==> src/rtl/pri_arb8_ctrl_pkg.sv <==
// Shared definitions for the 8-requester priority arbiter: sizes, FSM
// state encoding and the highest-set-bit helper used by the picker.
package pri_arb8_ctrl_pkg;

    localparam int N_REQ            = 8;
    localparam int IDX_W            = 3;
    localparam int CNT_W            = 4;
    localparam int MAX_HOLD_DEFAULT = 15;

    typedef enum logic [1:0] {
        S_IDLE    = 2'd0,
        S_GRANT   = 2'd1,
        S_RECOVER = 2'd2
    } state_t;

    // Index of the highest set bit of v; zero when v is all-zero.
    function automatic logic [IDX_W-1:0] highest_bit(input logic [N_REQ-1:0] v);
        logic [IDX_W-1:0] res;
        res = '0;
        for (int i = 0; i < N_REQ; i++) begin
            if (v[i]) begin
                res = IDX_W'(i);
            end
        end
        return res;
    endfunction

endpackage

==> src/rtl/pri_arb8_ctrl_if.sv <==
// Request/grant bundle between the requesters (master side) and the
// arbiter (slave side).
interface pri_arb8_ctrl_if;
    import pri_arb8_ctrl_pkg::*;

    logic [N_REQ-1:0] req;
    logic             rr_en;
    logic [N_REQ-1:0] gnt;
    logic [IDX_W-1:0] gnt_idx;
    logic             gnt_vld;
    logic             timeout;

    modport master (
        output req, rr_en,
        input  gnt, gnt_idx, gnt_vld, timeout
    );

    modport slave (
        input  req, rr_en,
        output gnt, gnt_idx, gnt_vld, timeout
    );

endinterface

==> src/rtl/pri_arb8_ctrl_pick.sv <==
// Combinational winner selection. In round-robin mode only requesters
// below the previous winner are considered first; if none of them is
// asking, selection falls back to the plain highest-index request.
module pri_pick_mask8
    import pri_arb8_ctrl_pkg::*;
(
    input  logic [N_REQ-1:0] req,
    input  logic [IDX_W-1:0] ptr,
    input  logic             rr_en,
    output logic [IDX_W-1:0] idx,
    output logic             any
);

    logic [N_REQ-1:0] mask;
    logic [N_REQ-1:0] masked_req;

    // Build the below-pointer mask and pick the highest eligible request.
    always_comb begin
        mask       = (N_REQ'(1) << ptr) - N_REQ'(1);
        masked_req = req & mask;
        any        = |req;
        if (rr_en && (|masked_req)) begin
            idx = highest_bit(masked_req);
        end else begin
            idx = highest_bit(req);
        end
    end

endmodule

==> src/rtl/pri_arb8_ctrl.sv <==
// Registered 8-requester arbiter. A grant is held while the winner keeps
// its request up, optionally cut short by a hold timer, and is always
// followed by a one-cycle turnaround before the next arbitration.
module pri_arb8_ctrl
    import pri_arb8_ctrl_pkg::*;
#(
    parameter int MAX_HOLD = MAX_HOLD_DEFAULT
) (
    input  logic              clk,
    input  logic              rst,
    pri_arb8_ctrl_if.slave    bus
);

    state_t           state_q,   state_d;
    logic [IDX_W-1:0] ptr_q,     ptr_d;
    logic [CNT_W-1:0] timer_q,   timer_d;
    logic [N_REQ-1:0] gnt_q,     gnt_d;
    logic [IDX_W-1:0] gnt_idx_q, gnt_idx_d;
    logic             gnt_vld_q, gnt_vld_d;
    logic             timeout_q, timeout_d;

    logic [IDX_W-1:0] pick_idx;
    logic             pick_any;
    logic             hold_expired;

    pri_pick_mask8 u_pick (
        .req   (bus.req),
        .ptr   (ptr_q),
        .rr_en (bus.rr_en),
        .idx   (pick_idx),
        .any   (pick_any)
    );

    // A hold limit of zero disables forced revocation entirely.
    assign hold_expired = (MAX_HOLD != 0) && (timer_q == CNT_W'(MAX_HOLD));

    // Next-state logic: arbitrate in IDLE, supervise the grant, then turn around.
    always_comb begin
        state_d   = state_q;
        ptr_d     = ptr_q;
        timer_d   = timer_q;
        gnt_d     = gnt_q;
        gnt_idx_d = gnt_idx_q;
        gnt_vld_d = gnt_vld_q;
        timeout_d = 1'b0;

        case (state_q)
            S_IDLE: begin
                gnt_d     = '0;
                gnt_idx_d = '0;
                gnt_vld_d = 1'b0;
                timer_d   = '0;
                if (pick_any) begin
                    state_d   = S_GRANT;
                    gnt_d     = N_REQ'(1) << pick_idx;
                    gnt_idx_d = pick_idx;
                    gnt_vld_d = 1'b1;
                    timer_d   = CNT_W'(1);
                end
            end

            S_GRANT: begin
                if (!bus.req[gnt_idx_q] || hold_expired) begin
                    state_d   = S_RECOVER;
                    ptr_d     = gnt_idx_q;
                    gnt_d     = '0;
                    gnt_idx_d = '0;
                    gnt_vld_d = 1'b0;
                    timeout_d = bus.req[gnt_idx_q];
                end else if (timer_q != '1) begin
                    timer_d = timer_q + CNT_W'(1);
                end
            end

            S_RECOVER: begin
                state_d = S_IDLE;
                timer_d = '0;
            end

            default: begin
                state_d   = S_IDLE;
                gnt_d     = '0;
                gnt_idx_d = '0;
                gnt_vld_d = 1'b0;
                timer_d   = '0;
            end
        endcase
    end

    // State and output registers; reset clears the grant without a clock.
    always_ff @(posedge clk or posedge rst) begin
        if (rst) begin
            state_q   <= S_IDLE;
            ptr_q     <= '0;
            timer_q   <= '0;
            gnt_q     <= '0;
            gnt_idx_q <= '0;
            gnt_vld_q <= 1'b0;
            timeout_q <= 1'b0;
        end else begin
            state_q   <= state_d;
            ptr_q     <= ptr_d;
            timer_q   <= timer_d;
            gnt_q     <= gnt_d;
            gnt_idx_q <= gnt_idx_d;
            gnt_vld_q <= gnt_vld_d;
            timeout_q <= timeout_d;
        end
    end

    assign bus.gnt     = gnt_q;
    assign bus.gnt_idx = gnt_idx_q;
    assign bus.gnt_vld = gnt_vld_q;
    assign bus.timeout = timeout_q;

endmodule

==> src/flat_wrapper.sv <==
// flat-port wrapper written by rule: the top's interface ports become plain ports
module pri_arb8_ctrl_flat import pri_arb8_ctrl_pkg::*;
#(
    parameter int MAX_HOLD = MAX_HOLD_DEFAULT
)
  (clk, rst, bus_req, bus_rr_en, bus_gnt, bus_gnt_idx, bus_gnt_vld, bus_timeout);
  pri_arb8_ctrl_if bus_i ();
  input  logic clk;
  input  logic rst;
  input wire logic [$bits(bus_i.req)-1:0] bus_req;
  input wire logic [$bits(bus_i.rr_en)-1:0] bus_rr_en;
  output wire logic [$bits(bus_i.gnt)-1:0] bus_gnt;
  output wire logic [$bits(bus_i.gnt_idx)-1:0] bus_gnt_idx;
  output wire logic [$bits(bus_i.gnt_vld)-1:0] bus_gnt_vld;
  output wire logic [$bits(bus_i.timeout)-1:0] bus_timeout;
  assign bus_i.req = bus_req;
  assign bus_i.rr_en = bus_rr_en;
  assign bus_gnt = bus_i.gnt;
  assign bus_gnt_idx = bus_i.gnt_idx;
  assign bus_gnt_vld = bus_i.gnt_vld;
  assign bus_timeout = bus_i.timeout;
  pri_arb8_ctrl #(.MAX_HOLD(MAX_HOLD)) u_core (.clk(clk), .rst(rst), .bus(bus_i));
endmodule
==> config.mk <==
export PLATFORM = asap7
export DESIGN_NAME = pri_arb8_ctrl_flat
export DESIGN_NICKNAME = d
export VERILOG_FILES = /design/src/rtl/pri_arb8_ctrl_pkg.sv /design/src/rtl/pri_arb8_ctrl_if.sv /design/src/rtl/pri_arb8_ctrl_pick.sv /design/src/rtl/pri_arb8_ctrl.sv /design/src/flat_wrapper.sv
export SDC_FILE = /design/constraint.sdc
export NUM_CORES = 1
export LEC_CHECK = 0
export BUFFER_PORTS_ARGS = -buffer_cell BUFx4_ASAP7_75t_R
export CORE_MARGIN = 1.2
export CORE_UTILIZATION = 29
export CORNER = TC
export CTS_CLUSTER_DIAMETER = 40
export DETAILED_ROUTE_END_ITERATION = 6
export GPL_ROUTABILITY_DRIVEN = 0
export PLACE_DENSITY = 0.56
export SYNTH_ARGS = -nofsm -noshare
export SYNTH_HDL_FRONTEND = slang
export SYNTH_SLANG_ARGS = --single-unit
export TNS_END_PERCENT = 30
==> constraint.sdc <==
# times in ps, capacitances in fF
create_clock -name clk -period 500 [get_ports clk]
set_input_delay 50 -clock clk [delete_from_list [all_inputs] [get_ports clk]]
set_output_delay 50 -clock clk [all_outputs]
set_load 1 [all_outputs]
==> impl_results.md, run 1 <==
* H-Tree Depth at 1
* Buf/Inv on CP at 0
* WL final at 388 um
* Synthesized instance count at 139
* Slowest stage delay, CP at 101 ps
* Worst Skew at 5.58 ps
* Die ar. at 111 sq um
* Worst EP required at 532 ps
* Fin. Hold Viols at 0
* Final worst-path setup slack at 171 ps
* # Max-Cap Violations at 0
* Sequential group share of total power at 34.2%
* Share of layout cells above drive strength 1 at 33.9%
* Finish-stage setup viols at 0
* Initial DRC count at 38
* Static Leakage at 15.6 nW
* Power density over the cells at 11600 nW/um^2
* Synth Flop Type: DFFASRHQNx1
* First-pass detailed-route iteration total at 3
* CTS tree: built
* Slowest CP cell: DFFASRHQNx1
* DRC viols at 0
* Die W at 10.5 um
* Top Ports at 24
* Worst Path Max Fanout at 12
* Worst EP arrival at 361 ps
* Clk pwr share at 8.6%
* Core box area at 63.4 sq um
* Total gr overflow at 0
* Worst Tran Pin Value at 190 ps
* Fillcell total at 331
* Tcrit/Tclk final at 65.8%
* Post-DP HPWL at 309 um
* Clk root buf: BUFx2
* Vias in the first global route at 1301
* FMAX at 3040 MHz
* Sw frac at 41.9%
* Hold Slack at 50.5 ps
* Wire per inst at 1.61 um
* CTS Hold Bufs at 0
* Synth area leader: DFFASRHQNx1
* Netlist cell types at 30
* Reg2reg setup slack at 171 ps
* Comb pwr share at 57.2%
* Unrepaired setup endpoints after global routing: no
* Max-slew violation count at 0
* Post-Syn Area at 19.2 sq um
* TritonCTS buffer count at 3
* Top cells by area, synth: DFFASRHQNx1 43%, AO21x1 6.8%, AO32x2 5.5%
* CP top delay family: compound AO/OA/AOI/OAI gates
* Crit end category: register
* Sequential fraction of the synthesis area at 43.3%
* Clk slew on worst S/H paths at 41 ps
* Cell Chain, Critical Path: NAND2x1 > OA211x2 > AO21x1 > AO211x2 > OR2x2 > OAI21x1 > AO32x2
* Mapped Avg Cell Area at 0.138 sq um
* Startpoint Class: register
* Non-filler cells, final at 241
* Slew Limit Headroom at 40.7%
* Tmin final at 329 ps
* Design area at 24.0 sq um
* Outcome: finished clean
* Crit path kind: reg -> reg
* Post-DP Area at 23.7 sq um
* Routed Antenna Nets at 0
* Power Internal at 162 uW
* Total setup buffers inserted after CTS at 0
* I/O Buffers at 23
* Starting Density at 30.3%
* Pin count of the biggest net entering global routing at 23
* Seq cells post-synth at 22
* CTS sink cnt at 22
* Synthesis Warnings at 1
* Hold crit path type: in -> async
* Num rows at 29
* Util after Layout at 37.8%
* Vias/cell at 5.98
* Synthesis-to-layout area growth at 24.5%
* First-pass GRT wire length at 626 um
* Ant diodes at 0
* Switch Pwr at 117 uW
* Setup_tns at 0 ps
* Placement Setup Slack at 179 ps
* Vert. Die Dim at 10.5 um
* # placed instances at 237
* Tot Pwr at 278 uW
* Fin nets at 195
* Clock Latency Late Sink at 50 ps
* Routed vias at 1442
* Max VDD drop at 1.76 mV
* Gr usage total at 4.38%
* Leading cell types in the layout, fill and taps excluded: 23 x INVx1, 23 x BUFx4, 22 x DFFASRHQNx1, 22 x TIEHIx1, 15 x AO21x1
* Post-CTS sizing at 0
* Ys async rst share at 100%
* Max clock buf depth at 2
* Synth top area share at 43.3%
-- power groups by stage --
stage	Clock, mW	Combinational [mW]	Sequential, mW
after CTS	0.0246	0.160	0.0952
final	0.0239	0.159	0.0951
after detailed placement	0	0.160	0.0966
after global placement	0	0.160	0.0971
after floorplan	0	0.144	0.0882
after global routing	0.0263	0.168	0.0967
-- state kept, by name, indices dropped and copies added, names as in the netlist --
signal	flops
u_core.state_q	2
u_core.bus.timeout	1
u_core.bus.gnt	8
u_core.timer_q	4
u_core.bus.gnt_idx	3
u_core.ptr_q	3
u_core.bus.gnt_vld	1
-- cell usage after synthesis (3+ instances only) --
library cell / n
AND2x2: 5
BUFx6f: 3
AO32x2: 8
DFFASRHQNx1: 22
OA21x2: 7
AO21x1: 15
AO32x1: 5
OA211x2: 5
NOR2x1: 5
AND3x1: 3
NAND2x1: 11
INVx1: 23
AOI21x1: 3
OR3x1: 3
-- cells by family (layout without fill, tap and decap cells) --
| group | Yosys count | after routing | synth area share [%] |
|---|---|---|---|
| xor gates and xnor gates | 2 | 2 | 1.67 |
| and+or+nand+nor | 35 | 35 | 17.1 |
| DFF | 22 | 22 | 43.3 |
| other | 1 | 22 | 0.227 |
| AOI/OAI and AO/OA | 49 | 49 | 28.6 |
| buffers and inverters | 30 | 53 | 9.09 |
-- metal layers --
metal  vias to the layer above  GRT usage (%)  wire length, um
M7                           -              0                0
M6                           0              0                0
M5                           0           1.36               10
M4                          15           1.42               28
M3                          68           8.02              185
M2                         806           10.6              163
M1                         553              -                -
-- path summary, 6_finish.rpt --
check                      depth (start not counted)                              start                                end
hold reg to reg                                    1      u_core.timer_q[3]$_DFFE_PP0P_      u_core.timer_q[3]$_DFFE_PP0P_
min in group clk                                   1      u_core.timer_q[3]$_DFFE_PP0P_      u_core.timer_q[3]$_DFFE_PP0P_
setup / recovery                                   7  u_core.bus.gnt_idx[1]$_DFFE_PP0P_      u_core.bus.gnt[5]$_DFFE_PP0P_
setup reg to reg                                   7  u_core.bus.gnt_idx[1]$_DFFE_PP0P_      u_core.bus.gnt[5]$_DFFE_PP0P_
max in group asynchronous                          2                                rst  u_core.bus.gnt_idx[2]$_DFFE_PP0P_
hold / removal                                     2                                rst      u_core.state_q[0]$_DFFE_PP0P_
-- cell type report --
class,count,area (sq um),area share [%]
flip-flops and latches,22,8.34,34.8
well taps,58,1.69,7.06
clock buffers,3,0.219,0.912
inverters,26,1.22,5.11
tie cells,22,0.962,4.01
repair buffers,23,2.35,9.79
clock inverters,1,0.0729,0.304
multi-input cells,86,9.11,38.0
No activity file was read; power rests on OpenSTA's default activity.
==> inputs of run 2 (changes only) <==
- clock period: 500 -> 325 ps (I/O delays scaled with it)
==> impl_results.md, run 2 (synthesized netlist as in run 1, its figures left out) <==
* Synthesis-to-layout area growth at 26.0%
* Vias in the first global route at 1362
* Worst EP arrival at 341 ps
* Max-slew violation count at 0
* Core box area at 63.4 sq um
* Die W at 10.5 um
* Starting Density at 30.3%
* Finish-stage setup viols at 0
* Clock Latency Late Sink at 47 ps
* First-pass detailed-route iteration total at 2
* CTS tree: built
* Static Leakage at 15.9 nW
* Die ar. at 111 sq um
* Slowest stage delay, CP at 94 ps
* Num rows at 29
* H-Tree Depth at 1
* Max VDD drop at 2.78 mV
* Leading cell types in the layout, fill and taps excluded: 23 x INVx1, 23 x BUFx4, 22 x DFFASRHQNx1, 22 x TIEHIx1, 15 x AO21x1
* Buf/Inv on CP at 1
* Routed vias at 1469
* Power density over the cells at 17900 nW/um^2
* Wire per inst at 1.57 um
* Tmin final at 310 ps
* Gr usage total at 4.45%
* Clk root buf: BUFx2
* Vias/cell at 6.02
* CP top delay family: compound AO/OA/AOI/OAI gates
* Clk slew on worst S/H paths at 35 ps
* Post-DP HPWL at 310 um
* Slowest CP cell: DFFASRHQNx1
* Worst setup path start: u_core.ptr_q[2]$_DFFE_PP0P_
* Cell Chain, Critical Path: INVx5 > AO21x1 > AO221x2 > OAI21x1 > NOR3x1 > AOI21x1 > AO32x2
* Startpoint Class: register
* Crit path kind: reg -> reg
* Crit end category: register
* Vert. Die Dim at 10.5 um
* FMAX at 3220 MHz
* Total gr overflow at 0
* Fin. Hold Viols at 0
* Worst Path Max Fanout at 6
* Hold crit path type: in -> async
* Tcrit/Tclk final at 95.5%
* Fin nets at 199
* CTS Hold Bufs at 0
* Setup_tns at 0 ps
* Max clock buf depth at 2
* # Max-Cap Violations at 0
* Worst Skew at 3.92 ps
* Unrepaired setup endpoints after global routing: no
* Routed Antenna Nets at 0
* Hold Slack at 36.0 ps
* TritonCTS buffer count at 3
* I/O Buffers at 23
* DRC viols at 0
* Top Ports at 24
* Worst EP required at 356 ps
* WL final at 383 um
* Ant diodes at 0
* Max FFs per register at 8
* Share of layout cells above drive strength 1 at 34.9%
* Critical R2R Launch: u_core.ptr_q[2]$_DFFE_PP0P_
* CTS sink cnt at 22
* Outcome: finished clean
* Fillcell total at 342
* First-pass GRT wire length at 644 um
* Post-CTS sizing at 0
* Initial DRC count at 40
* Pin count of the biggest net entering global routing at 23
* Slew Limit Headroom at 39.7%
* Worst Tran Pin Value at 193 ps
-- run 2: worst reg2reg max path, stage delays in order (launching register included) --
cell	delay (ps)
DFFASRHQNx1	94
INVx5	17
AO21x1	26
AO221x2	40
OAI21x1	30
NOR3x1	28
AOI21x1	26
AO32x2	33
-- run 2: report_power, final --
part,switching (mW),total (mW),internal (mW)
Combinational,0.130,0.266,0.135
Clock,0.0229,0.0326,0.00969
Sequential,0.0248,0.136,0.111
Total,0.178,0.435,0.256
-- run 2: worst paths after layout --
kind | cells past startpoint | end | slack [ps]
hold / removal | 2 | u_core.bus.gnt[6]$_DFFE_PP0P_ | 36
setup reg to reg | 7 | u_core.bus.gnt[2]$_DFFE_PP0P_ | 15
min in group clk | 4 | u_core.bus.gnt[6]$_DFFE_PP0P_ | 46
hold reg to reg | 1 | u_core.timer_q[3]$_DFFE_PP0P_ | 56
max in group asynchronous | 2 | u_core.ptr_q[2]$_DFFE_PP0P_ | 257
setup / recovery | 7 | u_core.bus.gnt[2]$_DFFE_PP0P_ | 15
-- run 2: routing by layer --
| metal | up-vias | wire, um | global-route usage [%] |
|---|---|---|---|
| M4 | 17 | 31 | 1.38 |
| M2 | 818 | 165 | 10.5 |
| M1 | 560 | - | - |
| M6 | 0 | 0 | 0 |
| M7 | - | 0 | 0 |
| M5 | 0 | 12 | 1.54 |
| M3 | 74 | 173 | 8.33 |
-- run 2: final cells by class --
cell class                      count  area [sq um]  area share [%]
Tap cell                           58          1.69            6.98
Timing Repair Buffer               27          2.70            11.1
Sequential cell                    22          8.34            34.4
Multi-Input combinational cell     86          9.11            37.6
Tie cell                           22         0.962            3.97
Clock buffer                        3         0.219           0.902
Inverter                           26          1.22            5.05
-- run 2: what timing repair did --
action,4_1_cts,5_1_grt
endpoints found under the hold margin,0,0
setup buffers,0,1
setup endpoints to repair,0,2
-- run 2: stage by stage --
step	area, sq um	total power [mW]	worst slack [ps]	util (%)	std cells
after CTS	24.2	0.435	11.8	38.1	243
final	24.2	0.435	14.7	38.2	244
after detailed placement	23.9	0.403	17.2	37.7	240
after global routing	24.2	0.456	1.48	38.2	244
after floorplan	20.2	0.357	37.7	-	160
after global placement	23.9	0.403	20.6	37.7	240
==> inputs of run 3 (changes only) <==
- BUFFER_PORTS_ARGS: -buffer_cell BUFx4_ASAP7_75t_R -> -buffer_cell BUFx2_ASAP7_75t_R
==> impl_results.md, run 3 (synthesized netlist as in run 1, its figures left out) <==
* Worst Skew at 5.22 ps
* Comb pwr share at 60.8%
* Finish-stage setup viols at 0
* Worst Tran Pin Value at 192 ps
* Max VDD drop at 2.78 mV
* Post-DP HPWL at 319 um
* CTS sink cnt at 22
* Die W at 10.5 um
* Wire per inst at 1.62 um
* Routed wl M4 at 35 um
* Hold Slack at 24.0 ps
* Static Leakage at 14.7 nW
* Total gr overflow at 0
* WL M2 at 160 um
* Switch Pwr at 184 uW
* WL final at 396 um
* Core box area at 63.4 sq um
* TritonCTS buffer count at 3
* Share of layout cells above drive strength 1 at 35.3%
* Pin count of the biggest net entering global routing at 23
* Clk slew on worst S/H paths at 43 ps
* Worst Path Max Fanout at 12
* Max FFs per register at 8
* Worst EP arrival at 342 ps
* Worst setup path end: u_core.bus.gnt[0]$_DFFE_PP0P_
* DRC viols at 0
* R2R cell count at 8
* Max clock buf depth at 2
* FMAX at 3240 MHz
* Hold crit path type: in -> async
* Sequential group share of total power at 30.5%
* Tot Pwr at 433 uW
* Fin nets at 199
* Tcrit/Tclk final at 95.1%
* Register area at 8.34 sq um
* Multi-input logic area at 9.11 sq um
* Critical R2R Launch: u_core.bus.gnt_idx[1]$_DFFE_PP0P_
* Commonest non-fill, non-tap cell in the layout: BUFx2
* First-pass detailed-route iteration total at 3
* Sw frac at 42.4%
* I/O Buffers at 23
* Crit path kind: reg -> reg
* Initial DRC count at 33
* Fin. Hold Viols at 0
* Reg2reg end: u_core.bus.gnt[0]$_DFFE_PP0P_
* Startpoint Class: register
* Vias/cell at 5.93
* H-Tree Depth at 1
* Vias in the first global route at 1305
* Fillcell total at 340
* Die ar. at 111 sq um
* Clk root buf: BUFx2
* First-pass GRT wire length at 644 um
* Leading cell types in the layout, fill and taps excluded: 26 x BUFx2, 23 x INVx1, 22 x DFFASRHQNx1, 22 x TIEHIx1, 15 x AO21x1
* Setup_tns at 0 ps
* Routed Antenna Nets at 0
* Synthesis-to-layout area growth at 23.5%
* CTS tree: built
* # Max-Cap Violations at 0
* Routed wl M3 at 190 um
* Reg2reg setup slack at 16 ps
* Clk pwr share at 8.8%
* Ant diodes at 0
* Tmin final at 309 ps
* Num rows at 29
* Clock Latency Late Sink at 51 ps
* Max-slew violation count at 0
* CTS Hold Bufs at 0
* Starting Density at 30.3%
* Power Internal at 249 uW
* Vert. Die Dim at 10.5 um
* Routed vias at 1454
* Outcome: finished clean
* Worst EP required at 358 ps
* Top Ports at 24
* Unrepaired setup endpoints after global routing: no
* Worst setup path start: u_core.bus.gnt_idx[1]$_DFFE_PP0P_
* Slew Limit Headroom at 40.0%
* Power density over the cells at 18200 nW/um^2
* Gr usage total at 4.47%
* Crit end category: register
run 3: changes by cell type in the layout (fill, tap and decap cells not counted), sizes merged:
cell / previous run / this run
INV: 26 / 27
run 3: area by class of cell:
class	instances	share of cell area [%]
tap	58	7.12
clock inverter	1	0.307
tie	22	4.05
timing repair buffer	27	9.02
inverter	26	5.15
clock buffer	3	0.920
sequential	22	35.1
multi-input combinational	86	38.3
run 3: power groups by stage:
stage               clock network (mW)  logic (mW)  registers, mW
floorplan                            0       0.221          0.136
global placement                     0       0.253          0.140
detailed placement                   0       0.254          0.140
CTS                             0.0390       0.254          0.137
global route                    0.0411       0.276          0.134
finish                          0.0379       0.263          0.132
run 3: through the flow:
stage,setup slack [ps],instance area [sq um],utilization (%),cells
2_1_floorplan,37.7,20.2,-,160
3_3_place_gp,21.4,23.3,36.8,240
3_5_place_dp,16.0,23.3,36.8,240
4_1_cts,11.4,23.6,37.2,244
5_1_grt,8.32,23.8,37.5,245
6_report,16.1,23.8,37.5,245
run 3: worst min path at each step:
stage / endpoint / slack, ps / from / cells after the start
CTS: u_core.bus.timeout$_DFF_PP0_ / 24 / rst / 2
detailed placement: u_core.timer_q[3]$_DFFE_PP0P_ / 59 / u_core.timer_q[3]$_DFFE_PP0P_ / 1
floorplan: u_core.bus.gnt[0]$_DFFE_PP0P_ / 55 / rst / 1
global placement: u_core.timer_q[3]$_DFFE_PP0P_ / 59 / u_core.timer_q[3]$_DFFE_PP0P_ / 1
global route: u_core.bus.timeout$_DFF_PP0_ / 28 / rst / 2
finish: u_core.bus.timeout$_DFF_PP0_ / 24 / rst / 2
run 3: worst max-delay path, stage by stage (launching register included):
cell,delay (ps)
DFFASRHQNx1,66
BUFx6f,24
NAND2x1,10
OA211x2,34
AO21x1,26
AO211x2,30
OR2x2,28
OAI21x1,23
AO32x2,47
run 3: what timing repair did:
action,4_1_cts,5_1_grt
resized for setup,0,0
setup buffers,0,1
endpoints found under the hold margin,0,0
setup endpoints to repair,0,1
run 3: routing by layer:
metal	GRT usage (%)	up-vias	part of all wire, %
M7	0	-	0
M6	0	0	0
M5	0.904	0	2.5
M4	1.82	14	8.8
M3	8.69	69	48
M2	10.3	810	40
M1	-	561	-
